File: config.mk
export PLATFORM = ihp-sg13g2
export DESIGN_NAME = icache_refill_ctrl
export DESIGN_NICKNAME = d
export VERILOG_FILES = /design/src/rtl/icache_pkg.sv /design/src/rtl/icache_line_buf.sv /design/src/rtl/icache_refill_ctrl.sv
export SDC_FILE = /design/constraint.sdc
export NUM_CORES = 1
export LEC_CHECK = 0
export ABC_AREA = 1
export BUFFER_PORTS_ARGS = -buffer_cell sg13g2_buf_2
export CORE_UTILIZATION = 24
export CTS_CLUSTER_SIZE = 8
export DETAILED_ROUTE_END_ITERATION = 7
export REMOVE_ABC_BUFFERS = 1
export SYNTH_ARGS = -nofsm -noshare
export SYNTH_HDL_FRONTEND = slang
export SYNTH_SLANG_ARGS = --single-unit
File: constraint.sdc
create_clock -name clk -period 1.8 [get_ports clk]
set_clock_uncertainty 0.15 [all_clocks]
set_input_delay 0.54 -clock clk [delete_from_list [all_inputs] [get_ports clk]]
set_output_delay 0.54 -clock clk [all_outputs]
set_load 0.01 [all_outputs]
File: src/rtl/icache_pkg.sv
// Shared types and helpers for the instruction-cache refill path.
package icache_pkg;

  typedef enum logic [1:0] {
    StIdle = 2'd0,
    StMreq = 2'd1,
    StRecv = 2'd2,
    StFill = 2'd3
  } refill_state_e;

  localparam logic RD_TYPE_WORD = 1'b0;
  localparam logic RD_TYPE_LINE = 1'b1;

  localparam int unsigned OFFSET_WIDTH_DEF = 2;
  localparam int unsigned LINE_WORDS       = 1 << OFFSET_WIDTH_DEF;

  function automatic int unsigned line_words(input int unsigned offset_width);
    return 1 << offset_width;
  endfunction

  // Clears the byte offset plus the word-within-line offset.
  function automatic logic [31:0] line_align(input logic [31:0] addr,
                                             input int unsigned offset_width);
    logic [31:0] mask;
    mask = ~((32'd1 << (offset_width + 2)) - 32'd1);
    return addr & mask;
  endfunction

endpackage

File: src/rtl/icache_line_buf.sv
// Refill line buffer: beat counter, per-word storage and a word-select read port.
module icache_line_buf
  import icache_pkg::*;
#(
  parameter int unsigned offset_width = 2
) (
  input  logic                                  clk,
  input  logic                                  rst,
  input  logic                                  clr,
  input  logic                                  we,
  input  logic [31:0]                           wdata,
  input  logic [offset_width-1:0]               rd_sel,
  output logic [31:0]                           rd_data,
  output logic [32*(1<<offset_width)-1:0]       line
);

  localparam int unsigned LineWords = 1 << offset_width;

  logic [31:0]             words_q [LineWords];
  logic [offset_width-1:0] cnt_q;

  always_ff @(posedge clk) begin
    if (rst) begin
      cnt_q <= '0;
      for (int i = 0; i < LineWords; i++) begin
        words_q[i] <= '0;
      end
    end else if (clr) begin
      cnt_q <= '0;
    end else if (we) begin
      words_q[cnt_q] <= wdata;
      // Wraps naturally modulo the line length.
      cnt_q          <= cnt_q + offset_width'(1);
    end
  end

  assign rd_data = words_q[rd_sel];

  always_comb begin
    line = '0;
    for (int i = 0; i < LineWords; i++) begin
      line[32*i +: 32] = words_q[i];
    end
  end

endmodule

File: src/rtl/icache_refill_ctrl.sv
// Stage-2 instruction-cache miss/refill controller: hit return, line refill and
// single-word uncached fetch, stalling the request buffer while busy.
module icache_refill_ctrl
  import icache_pkg::*;
#(
  parameter int unsigned offset_width = 2
) (
  input  logic                             clk,
  input  logic                             rst,
  input  logic                             rbuf_valid,
  input  logic [31:0]                      rbuf_addr,
  input  logic [31:0]                      rbuf_paddr,
  input  logic                             rbuf_opflag,
  input  logic                             rbuf_SUC,
  input  logic                             hit,
  input  logic [31:0]                      hit_data,
  input  logic                             flush,
  output logic                             rbuf_stall,
  output logic                             data_valid,
  output logic [31:0]                      data_out,
  output logic                             mem_rd_req,
  output logic                             mem_rd_type,
  output logic [31:0]                      mem_rd_addr,
  input  logic                             mem_rd_rdy,
  input  logic                             mem_ret_valid,
  input  logic                             mem_ret_last,
  input  logic [31:0]                      mem_ret_data,
  output logic                             refill_we,
  output logic [31:0]                      refill_addr,
  output logic [32*(1<<offset_width)-1:0]  refill_data
);

  refill_state_e state_q, state_d;
  logic          suc_q, suc_d;
  logic          cancel_q, cancel_d;
  logic [31:0]   paddr_q, paddr_d;
  logic [31:0]   vaddr_q, vaddr_d;

  logic          active, miss;
  logic          lb_clr, lb_we;
  logic [31:0]   lb_rd_data;

  assign active = rbuf_valid & ~rbuf_opflag;
  assign miss   = active & (rbuf_SUC | ~hit);

  icache_line_buf #(
    .offset_width(offset_width)
  ) u_line_buf (
    .clk     (clk),
    .rst     (rst),
    .clr     (lb_clr),
    .we      (lb_we),
    .wdata   (mem_ret_data),
    .rd_sel  (paddr_q[offset_width+1:2]),
    .rd_data (lb_rd_data),
    .line    (refill_data)
  );

  always_ff @(posedge clk) begin
    if (rst) begin
      state_q  <= StIdle;
      suc_q    <= 1'b0;
      cancel_q <= 1'b0;
      paddr_q  <= '0;
      vaddr_q  <= '0;
    end else begin
      state_q  <= state_d;
      suc_q    <= suc_d;
      cancel_q <= cancel_d;
      paddr_q  <= paddr_d;
      vaddr_q  <= vaddr_d;
    end
  end

  always_comb begin
    state_d     = state_q;
    suc_d       = suc_q;
    cancel_d    = cancel_q;
    paddr_d     = paddr_q;
    vaddr_d     = vaddr_q;
    lb_clr      = 1'b0;
    lb_we       = 1'b0;
    rbuf_stall  = 1'b0;
    data_valid  = 1'b0;
    data_out    = '0;
    mem_rd_req  = 1'b0;
    mem_rd_type = RD_TYPE_WORD;
    mem_rd_addr = '0;
    refill_we   = 1'b0;
    refill_addr = '0;

    unique case (state_q)
      StIdle: begin
        if (active && !rbuf_SUC && hit) begin
          data_valid = 1'b1;
          data_out   = hit_data;
        end
        if (miss) begin
          rbuf_stall = 1'b1;
          if (!flush) begin
            state_d = StMreq;
            suc_d   = rbuf_SUC;
            paddr_d = rbuf_paddr;
            vaddr_d = rbuf_addr;
          end
        end
      end
      StMreq: begin
        rbuf_stall = 1'b1;
        mem_rd_req = 1'b1;
        if (suc_q) begin
          mem_rd_type = RD_TYPE_WORD;
          mem_rd_addr = {paddr_q[31:2], 2'b00};
        end else begin
          mem_rd_type = RD_TYPE_LINE;
          mem_rd_addr = line_align(paddr_q, offset_width);
        end
        // Once accepted the transaction must complete, so a coincident flush only cancels.
        if (mem_rd_rdy) begin
          state_d = StRecv;
          lb_clr  = 1'b1;
          if (flush) cancel_d = 1'b1;
        end else if (flush) begin
          state_d = StIdle;
        end
      end
      StRecv: begin
        rbuf_stall = 1'b1;
        if (flush) cancel_d = 1'b1;
        if (mem_ret_valid) begin
          lb_we = 1'b1;
          if (mem_ret_last) begin
            if (suc_q) begin
              state_d = StIdle;
              if (!cancel_q && !flush) begin
                data_valid = 1'b1;
                data_out   = mem_ret_data;
              end
            end else begin
              state_d = StFill;
            end
          end
        end
      end
      StFill: begin
        refill_we   = 1'b1;
        refill_addr = line_align(vaddr_q, offset_width);
        state_d     = StIdle;
        if (!cancel_q && !flush) begin
          data_valid = 1'b1;
          data_out   = lb_rd_data;
        end
      end
      default: state_d = StIdle;
    endcase

    if (state_d == StIdle) cancel_d = 1'b0;
  end

endmodule

**Word-level counts from Yosys, hierarchy flattened**

Memories as Yosys holds them, arrays and structs flattened. A register that Yosys moved wholly into a read port is not among the register bits.
Cells that the tools add are included.

- Add/subtract/negate cells: 1
- $mul: 0
- Div/mod/pow operators: 0
- $lt $le $gt $ge: 0
- Equal/unequal tests: 4
- Shift operators: 0
- Muxes and demuxes: 48
- Bitwise operators: 6
- Reduce and logical (&&, ||, !) cells: 15

Operators with widths:

| cell | number |
|---|---|
| $mux 32 | 9 |
| $pmux 32 s3 | 1 |
| $reduce_or 32->1 | 1 |
| $mux 1 | 23 |
| $mux 2 | 10 |
| $pmux 2 s4 | 1 |
| $reduce_or 2->1 | 3 |
| $eq 2x2->1 const B | 2 |
| $logic_not 2->1 | 2 |
| $mux 4 | 1 |
| $pmux 1 s2 | 2 |
| $logic_and 1x1->1 | 3 |
| $logic_not 1->1 | 3 |
| $not 1->1 | 3 |
| $pmux 1 s3 | 1 |
| $reduce_and 3->1 | 1 |
| $add 2x1->2 const B | 1 |
| $and 1x1->1 | 2 |
| $eq 2x1->1 const B | 1 |
| $ne 2x2->1 const B | 1 |
| $reduce_and 2->1 | 1 |
| $reduce_bool 2->1 | 1 |
| $or 1x1->1 | 1 |

- Bits in registers: 70
- Bits in latches: 0
- RAM bits: 128
- ROM bits: 0
- Bits of input ports: 138
- Output and inout bits: 229
- Logic and storage cells: 81
- Memories: 1

Memory list:

| memory | words | width | rd ports | clocked after memory_dff | write ports | RTL line | text |
|---|---|---|---|---|---|---|---|
| u_line_buf.words_q | 4 | 32 | 5 | 1 | 4 | icache_line_buf.sv:19 | `logic [31:0] words_q [LineWords];` |

**Logic depth before layout (Yosys ltp)**

Gate-level depths: netlist of run 1.

- Word-level depth: 8
- Mapped depth: 11
- Gate-level depth less buffers: 9

**By module**

Synthesis of run 1 repeated with hierarchy kept, for this count alone.

- Cells, all modules: 1281
- Area total of the unflattened synthesis: 18747.0 um^2

Modules (own cells, without submodules):

| module | instances | cells an instance | area an instance (um^2) | sequential area each (um^2) |
|---|---|---|---|---|
| icache_line_buf | 1 | 766 | 11725.3 | 6368.5 |
| icache_refill_ctrl | 1 | 515 | 7021.7 | 3037.3 |

**Least setup slack after synthesis of run 1**

No wires, ideal clock.

- Kind: input -> output
- From: in mem_ret_last
- To: out data_out[21]
- Data arrival time: 1199 ps
- Required time: 1110 ps
- Slack: -89 ps
- Stages: 5
- Buffers on the path: 1
- Cell sequence: nand3_1 > nor4_2 > buf_8 > nand2_1 > nand3_1

- Word-level cells in the longest chain between the ends: 3

Ends and longest elaborated chain:

| element | RTL line | text |
|---|---|---|
| start, declared | icache_refill_ctrl.sv:26 | `input logic mem_ret_last,` |
| $mux 32 | icache_refill_ctrl.sv:132 | `if (mem_ret_last) begin` |
| $mux 32 | icache_refill_ctrl.sv:130 | `if (mem_ret_valid) begin` |
| $pmux 32 s3 | icache_refill_ctrl.sv:92 | `unique case (state_q)` |
| end, declared | icache_refill_ctrl.sv:20 | `output logic [31:0] data_out,` |

No other way between the ends.

**Worst setup path in the final report of run 1**

- From: in rbuf_SUC
- To: out data_out[8]

- Word-level cells in the longest chain between the ends: 5

Ends and longest elaborated chain:

| element | RTL line | text |
|---|---|---|
| start, declared | icache_refill_ctrl.sv:14 | `input logic rbuf_SUC,` |
| $logic_not 1->1 | icache_refill_ctrl.sv:94 | `if (active && !rbuf_SUC && hit) begin` |
| $logic_and 1x1->1 (2 in a row) | icache_refill_ctrl.sv:94 |  |
| $mux 32 | icache_refill_ctrl.sv:94 |  |
| $pmux 32 s3 | icache_refill_ctrl.sv:92 |  |

No other way between the ends.

==> impl_results.md, run 1 <==
* Status: finished, violations left
* Failing checks: fanout limit, setup timing
* Most common cell after layout, fill and taps aside: buf_2
* CTS H-tree lvls at 5
* Total power at 10590 µW
* Final worst slack at -0.2580 ns
* Max-fanout violation count at 1
* Metal2 wire length at 29.05 mm
* Grt ovf at 0
* Worst min path class: flip-flop to flip-flop
* Number of global-route vias before repair at 10646
* Fin. Hold Viols at 0
* Worst EP arrival at 1.37 ns
* Drt pass-1 iters at 4
* First-pass GRT wire length at 82.62 mm
* Core Area at 75250 µm²
* Clock sink count at 194
* Share of cells above drive strength 1 at 30.26%
* DP Area at 24110 µm²
* Overall Global Routing Usage at 7.463%
* Initial core utilization at 24.51%
* Ports at 367
* #FFs+latches synth at 194
* Crit end category: output pin
* Buffers on Ports at 354
* Post-synth cell types at 24
* Startpoint Class: input pin
* # DRC at 0
* Syn Inst Count at 1284
* Worst skew pair latency at 0.38 ns
* Period minus WS final at 2.058 ns
* Most frequent cells in the layout: 387 x buf_2, 246 x nand2_1, 194 x tiehi
* Mapped Area at 18440 µm²
* Wirelength, routed at 57.16 mm
* Switching Fraction at 16.46%
* WL per Instance at 28.78 µm
* Worst slew pin tran at 0.4554 ns
* CP required at 1.11 ns
* Pwr/cell area at 394.9 nW/µm²
* Hold-critical path depth at 2
* Chip Width at 312.2 µm
* CTS tree: done
* Worst rel slew slack at 81.84%
* CP Max Fanout at 8
* CTS Buf Count at 49
* Metal3 Wirelength at 26.86 mm
* Rows at 72
* Clock power share at 38.0%
* Clock tree buffer depth at 3
* Antenna Cells at 0
* Final setup viols at 55
* NetSw at 1743 µW
* Initial antenna violation count at 0
* Synth Warn # at 1
* Fin crit share at 114.3%
* Pleak at 3.203 µW
* Final Non-Filler Cells at 1986
* Vias/cell at 5.220
* Final nets at 2124
* Worst vdd ir at 37.05 mV
* Clock root cell: buf_8
* CTS hold repair buffers at 0
* Slew Limit Fails at 0
* Routed Metal4 length at 1.222 mm
* CTS clk-pin slew, worst paths at 0.03 ns
* RSZ-0062 raised after global routing: yes
* Taps Inserted at 0
* Sequential fraction of design power at 56.2%
* Reg2reg path depth at 10
* Cell area after layout at 26810 µm²
* Setup CP Type: input pin to output pin
* Hpwl dp at 46.15 mm
* DR iter-0 viols at 501
* Routability cong. at 0.5988
* Post-synthesis sequential area ratio at 51.54%
* Vias at 10366
* Die area at 97460 µm²
* P_int at 8841 µW
* Final ANT Viol Nets at 0
* # fillers at 4888
* Comb power frac at 5.8%
* Max Clk Rate at 485.9 MHz
* Area grow syn2layout at 45.37%
* Max-Cap Viols at 0
* Die H at 312.2 µm
* Post-Place Cells at 1912
* Pin count of the biggest net entering global routing at 17
* Syn Area/Cell at 14.36 µm²
## cell usage after synthesis, drive strengths merged
cell type	n	area [µm²]
tiehi	1	7.258
inv	126	714.9
and3	2	25.40
tielo	1	7.258
nand3	142	1288
nor2b	60	551.6
buf	96	1012
dfrbpq	194	9504
nand2b	1	9.072
nor4	1	21.77
nand2	267	1952
a21oi	68	616.9
nor3	63	586.1
nor2	135	990.7
o21ai	127	1152
## final timing paths
kind / slack, ns / end / from
worst max-delay path: -0.26 / data_out[8] / rbuf_SUC
worst max register to register: 0.22 / u_line_buf.words_q[3][18]$_DFFE_PP_ / state_q[0]$_SDFF_PP0_
worst min-delay path: 0.16 / u_line_buf.words_q[0][13]$_SDFFCE_PN0P_ / u_line_buf.words_q[0][13]$_SDFFCE_PN0P_
worst min register to register: 0.16 / u_line_buf.words_q[0][13]$_SDFFCE_PN0P_ / u_line_buf.words_q[0][13]$_SDFFCE_PN0P_
## cells by family after synthesis
family | count (synthesis) | synth area share, %
AOI/OAI and AO/OA | 195 | 9.594
and+or+nand+nor | 671 | 29.42
buffers and inverters | 222 | 9.367
other | 2 | 0.07872
DFF | 194 | 51.54
## power groups by stage
stage                     combinational, µW  sequential (µW)  clock, µW
after detailed placement                542             6000          0
after floorplan                         218             6010          0
after global routing                    671             5950       4270
after global placement                  534             6000          0
after CTS                               556             5950       4090
final                                   610             5950       4020
## per-stage QoR
stage	setup TNS (ns)	utilization, %	setup slack, ns	hold slack (ns)
global route	-17.13	35.62	-0.3886	0.1594
global placement	-17.11	32.03	-0.4796	0.1434
CTS	-11.20	34.55	-0.3214	0.1555
detailed placement	-18.20	32.04	-0.4810	0.1468
floorplan	-118.16	-	-1.106	0.1320
finish	-8.279	35.62	-0.2580	0.1550
## worst max-delay path, cell delays in order
cell and delay (ns):
buf_2 0.06, nand2b_1 0.11, nor3_2 0.13, buf_8 0.11, buf_8 0.08, buf_16 0.08
buf_16 0.07, nand2_1 0.04, nand3_1 0.05, buf_2 0.09
## repair_timing
| action | in CTS | in global routing |
|---|---|---|
| endpoints found under the setup margin | 86 | 85 |
| pin swaps | 7 | 16 |
| setup buffers | 10 | 23 |
| resized for setup | 49 | 106 |
| endpoints found under the hold margin | 0 | 0 |
## layer usage
layer	part of all wire, %	GRT usage (%)
Metal2	51	17.42
Metal3	47	12.82
Metal4	2.1	0.008693
Metal5	0.035	0
## final cells by class
class                           instances  area, µm²  area share [%]
Sequential cell                       194       9509           35.47
Tie cell                              200       1452           5.415
Clock inverter                          2      10.89         0.04061
Inverter                              126      733.0           2.735
Timing Repair Buffer                  549       6165           23.00
Multi-Input combinational cell        866       7432           27.72
Clock buffer                           49       1504           5.611
## flip-flops by register name, indices dropped and copies added, names as in the netlist, named ones only
name	count
state_q	2
vaddr_q	28
u_line_buf.words_q	128
suc_q	1
paddr_q	30
u_line_buf.cnt_q	2
cancel_q	1
Note: power is estimated with default switching activity, not from simulation.
==> inputs of run 2 (changes only) <==
Clock period 1.8 ns to 1.9 ns, I/O delays scaled along.
==> run 2 against run 1 <==
Against the previous run: the run still ends with fanout limit, setup timing unresolved; total power decreased by 5.5%; utilization decreased by 0.38 points; wire length increased by 0.23%; combinational power decreased by 9.8%; final area decreased by 1.1%; clock power decreased by 5.0%; cell count increased by 0.65%; sequential share of layout area increased by 0.38 points; register-to-register slack got worse by 0.09 ns; critical path depth unchanged; global-route usage increased by 0.069 points; flip-flop and latch count unchanged; highest routed layer is now Metal4.
==> impl_results.md, run 2 (same netlist as run 1, synthesis figures left out) <==
* CTS clk-pin slew, worst paths at 0.03 ns
* Die H at 312.2 µm
* Final worst slack at -0.2762 ns
* Die area at 97460 µm²
* Hpwl dp at 46.52 mm
* Clock power share at 38.1%
* Grt ovf at 0
* Final Non-Filler Cells at 1999
* Pleak at 3.209 µW
* Cell Chain, Critical Path: buf_16 > nand3_1 > buf_2 > nor4_2 > buf_4 > buf_1 > buf_8 > nand2_2 > nand3_1 > buf_2
* Core Area at 75250 µm²
* Largest register by flop count: u_line_buf.words_q
* Vias at 10603
* CTS tree: done
* CTS H-tree lvls at 5
* Pwr/cell area at 377.2 nW/µm²
* Failing checks: fanout limit, setup timing
* Antenna Cells at 0
* Taps Inserted at 0
* Worst slew pin tran at 0.4170 ns
* Setup CP Type: input pin to output pin
* Comb power frac at 5.5%
* Switching Fraction at 16.47%
* Hold-critical path depth at 2
* Fin. Hold Viols at 0
* Overall Global Routing Usage at 7.531%
* Most common cell after layout, fill and taps aside: buf_2
* Reg-to-reg endpoint: cancel_q$_SDFFE_PP0P_
* HP Start: paddr_q[9]$_SDFFE_PP0P_
* Drt pass-1 iters at 5
* Worst EP arrival at 1.46 ns
* Crit end category: output pin
* Clock sink count at 194
* Reg2reg path depth at 19
* Reg2Reg Setup Slack at 0.13 ns
* Status: finished, violations left
* P_int at 8353 µW
* Biggest regs: u_line_buf.words_q (128), paddr_q (30), vaddr_q (28)
* Worst stage delay on the critical path at 0.14 ns
* CP Max Fanout at 3
* Initial antenna violation count at 0
* Most frequent cells in the layout: 380 x buf_2, 220 x nand2_1, 194 x tiehi
* Slew Limit Fails at 0
* Fin crit share at 114.5%
* Max FFs per register at 128
* Post-Place Cells at 1920
* Startpoint Class: input pin
* Crit path buf inv count at 6
* Max Clk Rate at 459.5 MHz
* Dpl ws at -0.4220 ns
* WHS Endpoint: paddr_q[9]$_SDFFE_PP0P_
* # DRC at 0
* Clock root cell: buf_8
* Worst rel slew slack at 83.37%
* Initial core utilization at 24.51%
* Share of cells above drive strength 1 at 28.51%
* CTS Buf Count at 49
* Area grow syn2layout at 43.83%
* Total power at 10000 µW
* Wirelength, routed at 57.29 mm
* Worst skew pair latency at 0.38 ns
* Pin count of the biggest net entering global routing at 17
* Number of global-route vias before repair at 10706
* Worst vdd ir at 13.22 mV
* Slowest-stage cell, CP: buf_4
* Vias/cell at 5.304
* DR iter-0 viols at 633
* Period minus WS final at 2.176 ns
* CP delay by family, top: buffers and inverters
* Ports at 367
* CP required at 1.18 ns
* Final nets at 2137
* Sequential fraction of design power at 56.4%
* Worst min path class: flip-flop to flip-flop
* Critical R2R Launch: suc_q$_SDFFE_PP0P_
* Core Util, Final at 35.25%
* Routability cong. at 0.5923
* RSZ-0062 raised after global routing: yes
* Rows at 72
* Chip Width at 312.2 µm
* Clock tree buffer depth at 3
* Buffers on Ports at 354
* Max-Cap Viols at 0
* WL per Instance at 28.66 µm
* First-pass GRT wire length at 82.99 mm
* Final setup viols at 33
* Max-fanout violation count at 1
* Final ANT Viol Nets at 0
* NetSw at 1648 µW
-- run 2: layout make-up --
class,instances,area [µm²]
tie cells,200,1452
multi-input cells,866,7419
clock buffers,49,1504
fillers,4905,48730
repair buffers,562,5904
flip-flops and latches,194,9509
inverters,126,722.1
clock inverters,2,10.89
-- run 2: what timing repair did --
item                       CTS  global route
setup buffers               29            12
resized for setup           77            46
pin swaps                   19            19
setup endpoints to repair   84            79
hold buffers                 0             0
-- run 2: worst register-to-register path: stages (launching register included) --
cell and delay, ns:
dfrbpq_2 0.18, nand3_1 0.12, buf_1 0.11, buf_2 0.08
buf_1 0.07, buf_1 0.06, buf_1 0.06, buf_1 0.06
buf_1 0.06, buf_1 0.06, buf_1 0.07, buf_1 0.07
buf_1 0.07, buf_1 0.06, buf_1 0.06, buf_1 0.07
a21oi_2 0.07, nand3_1 0.09, nand2_1 0.05, nor2b_1 0.04
-- run 2: worst max path at each step --
stage | startpoint | endpoint | slack [ns] | depth (start not counted)
6_report | mem_ret_valid | data_out[1] | -0.28 | 10
5_1_grt | mem_ret_valid | data_out[11] | -0.35 | 10
4_1_cts | rbuf_SUC | data_out[10] | -0.27 | 9
3_5_place_dp | mem_ret_last | data_out[30] | -0.42 | 8
3_3_place_gp | mem_ret_last | data_out[14] | -0.40 | 8
2_1_floorplan | rbuf_opflag | flip-flop | -1.04 | 7
-- run 2: power by group through the flow --
| stage | combinational [µW] | sequential, µW | clock (µW) |
|---|---|---|---|
| 2_1_floorplan | 207 | 5690 | 0 |
| 3_3_place_gp | 495 | 5690 | 0 |
| 3_5_place_dp | 505 | 5690 | 0 |
| 4_1_cts | 527 | 5640 | 3850 |
| 5_1_grt | 608 | 5640 | 4030 |
| 6_report | 550 | 5640 | 3820 |
-- run 2: layer usage --
layer,vias to the layer above,wire length (µm),track usage [%]
Metal4,0,1885,0.2782
Metal3,256,26900,12.77
Metal5,-,0,0
Metal2,4842,28500,17.53
Metal1,5505,-,-
-- run 2: per-stage QoR --
| stage | cell area (µm²) | hold slack [ns] | TNS [ns] |
|---|---|---|---|
| 6_report | 26520 | 0.1548 | -8.469 |
| 5_1_grt | 26520 | 0.1618 | -11.35 |
| 3_3_place_gp | 24030 | 0.1423 | -12.93 |
| 2_1_floorplan | 18860 | 0.1320 | -106.94 |
| 3_5_place_dp | 24030 | 0.1456 | -14.30 |
| 4_1_cts | 26260 | 0.1549 | -11.39 |
==> inputs of run 3 (changes only) <==
Clock period 1.9 ns to 1.88 ns, I/O delays scaled along.
==> run 3 against run 2 <==
Against the previous run: the run still ends with fanout limit, setup timing unresolved; flip-flop and latch count did not move; critical path depth unchanged; cell count is 0.10% lower; hold slack got worse by 0.00089 ns; via count shrank 1.3%; critical endpoint is now data_out[15]; largest cell class unchanged; highest routed layer unchanged.
==> impl_results.md, run 3 (same netlist as run 1, synthesis figures left out) <==
* Status: finished, violations left
* Failing checks: fanout limit, setup timing
* Taps Inserted at 0
* RSZ-0062 raised after global routing: yes
* Fin. Hold Viols at 0
* Fin crit share at 115.4%
* Chip Width at 312.2 µm
* Max-fanout violation count at 1
* Vias/cell at 5.240
* Area grow syn2layout at 44.64%
* Crit path buf inv count at 6
* Routability cong. at 0.5987
* Slowest-stage cell, CP: nor4_2
* Reg2reg path depth at 19
* Worst slew pin tran at 0.4322 ns
* CP Max Fanout at 8
* Pleak at 3.207 µW
* Most frequent cells in the layout: 393 x buf_2, 228 x nand2_1, 194 x tiehi
* WHS Endpoint: vaddr_q[19]$_SDFFE_PP0P_
* Buffers on Ports at 354
* Worst EP arrival at 1.46 ns
* Worst skew pair latency at 0.38 ns
* Antenna Cells at 0
* Hold-critical path depth at 2
* CTS H-tree lvls at 5
* DR iter-0 viols at 555
* Core Util, Final at 35.45%
* Drt pass-1 iters at 4
* Worst stage delay on the critical path at 0.16 ns
* Rows at 72
* Final nets at 2135
* Worst rel slew slack at 82.76%
* Vias at 10464
* Reg2Reg Setup Slack at 0.17 ns
* Die H at 312.2 µm
* Most common cell after layout, fill and taps aside: buf_2
* Initial core utilization at 24.51%
* Final worst slack at -0.2902 ns
* CP delay by family, top: buffers and inverters
* Pwr/cell area at 380.4 nW/µm²
* HP Start: vaddr_q[19]$_SDFFE_PP0P_
* # DRC at 0
* First-pass GRT wire length at 83.20 mm
* Setup CP Type: input pin to output pin
* Overall Global Routing Usage at 7.550%
* Wirelength, routed at 57.30 mm
* Cell Chain, Critical Path: buf_16 > nand3_1 > buf_1 > nor4_2 > buf_8 > buf_16 > buf_16 > nand2_2 > nand3_1 > buf_2
* CTS tree: done
* Max FFs per register at 128
* Final setup viols at 33
* Slew Limit Fails at 0
* Share of cells above drive strength 1 at 30.25%
* Die area at 97460 µm²
* Hpwl dp at 45.98 mm
* Worst min path class: flip-flop to flip-flop
* Grt ovf at 0
* Max Clk Rate at 460.8 MHz
* Clock root cell: buf_8
* Biggest regs: u_line_buf.words_q (128), paddr_q (30), vaddr_q (28)
* Crit end category: output pin
* CTS clk-pin slew, worst paths at 0.03 ns
* Ports at 367
* Max-Cap Viols at 0
* Startpoint Class: input pin
* Clock sink count at 194
* Final ANT Viol Nets at 0
* Largest register by flop count: u_line_buf.words_q
* Total power at 10150 µW
* Critical R2R Launch: suc_q$_SDFFE_PP0P_
* Core Area at 75250 µm²
* Initial antenna violation count at 0
* CP required at 1.17 ns
* Period minus WS final at 2.170 ns
* CTS Buf Count at 49
* Most used cell, CP: buf_16
* Reg-to-reg endpoint: cancel_q$_SDFFE_PP0P_
* Worst vdd ir at 14.60 mV
* Number of global-route vias before repair at 10689
* WL per Instance at 28.69 µm
* Pin count of the biggest net entering global routing at 17
* Clock tree buffer depth at 3
## run 3: cell types whose count changed in the layout (fill, tap and decap cells not counted), moves of 2 or more
cell and change:
buf_1 -18, buf_2 +13, buf_4 -5, buf_8 +9, inv_2 -2, nand2_1 +8, nand2_2 -8, nor2b_1 -27
nor2b_2 +27
## run 3: timing repair
item	in CTS	in global routing
endpoints found under the setup margin	86	104
hold buffers	0	0
pin swaps	14	12
gates resized for setup	87	68
setup buffers	35	12
## run 3: cell type report
class	instances	area (µm²)
Clock buffer	49	1504
Clock inverter	2	10.89
Fill cell	4904	48580
Inverter	126	723.9
Multi-Input combinational cell	866	7484
Sequential cell	194	9511
Tie cell	200	1452
Timing Repair Buffer	560	5986
## run 3: how the worst max path moves through the flow
stage	start	endpoint	depth (start not counted)
4_1_cts	mem_ret_last	data_out[15]	9
6_report	mem_ret_last	data_out[15]	10
5_1_grt	suc_q$_SDFFE_PP0P_	data_out[8]	9
3_5_place_dp	mem_ret_last	data_out[14]	8
3_3_place_gp	mem_ret_last	data_out[14]	8
2_1_floorplan	rbuf_opflag	flip-flop	7
## run 3: through the flow
stage          cells  setup WS [ns]  instance area, µm²  TNS, ns  hold slack (ns)
3_3_place_gp    1914        -0.4150               23960   -13.75           0.1423
4_1_cts         1998        -0.2274               26260   -7.774           0.1553
6_report        1997        -0.2902               26670   -8.938           0.1539
2_1_floorplan   1386         -1.050               18860  -109.17           0.1320
5_1_grt         1997        -0.3559               26670   -12.77           0.1653
3_5_place_dp    1914        -0.4318               23960   -14.82           0.1458
## run 3: routing by layer
layer	part of all wire, %	track usage [%]	up-vias	wire length [µm]
Metal1	-	-	5502	-
Metal2	51	17.81	4748	29180
Metal3	47	12.75	214	26750
Metal4	2.4	0.09563	0	1365
Metal5	0	0	-	0
## run 3: worst register-to-register path, delay by kind of cell (launching register included)
kind                   cells  stage delay, ns
AO/OA/AOI/OAI              1            0.06
buffers and inverters     14            0.92
flip-flops                 1            0.19
AND/OR/NAND/NOR            4            0.27
## run 3: power breakdown
| group | switching (µW) | internal [µW] |
|---|---|---|
| registers | 25.5 | 5670 |
| logic | 321 | 250 |
| clock network | 1340 | 2530 |
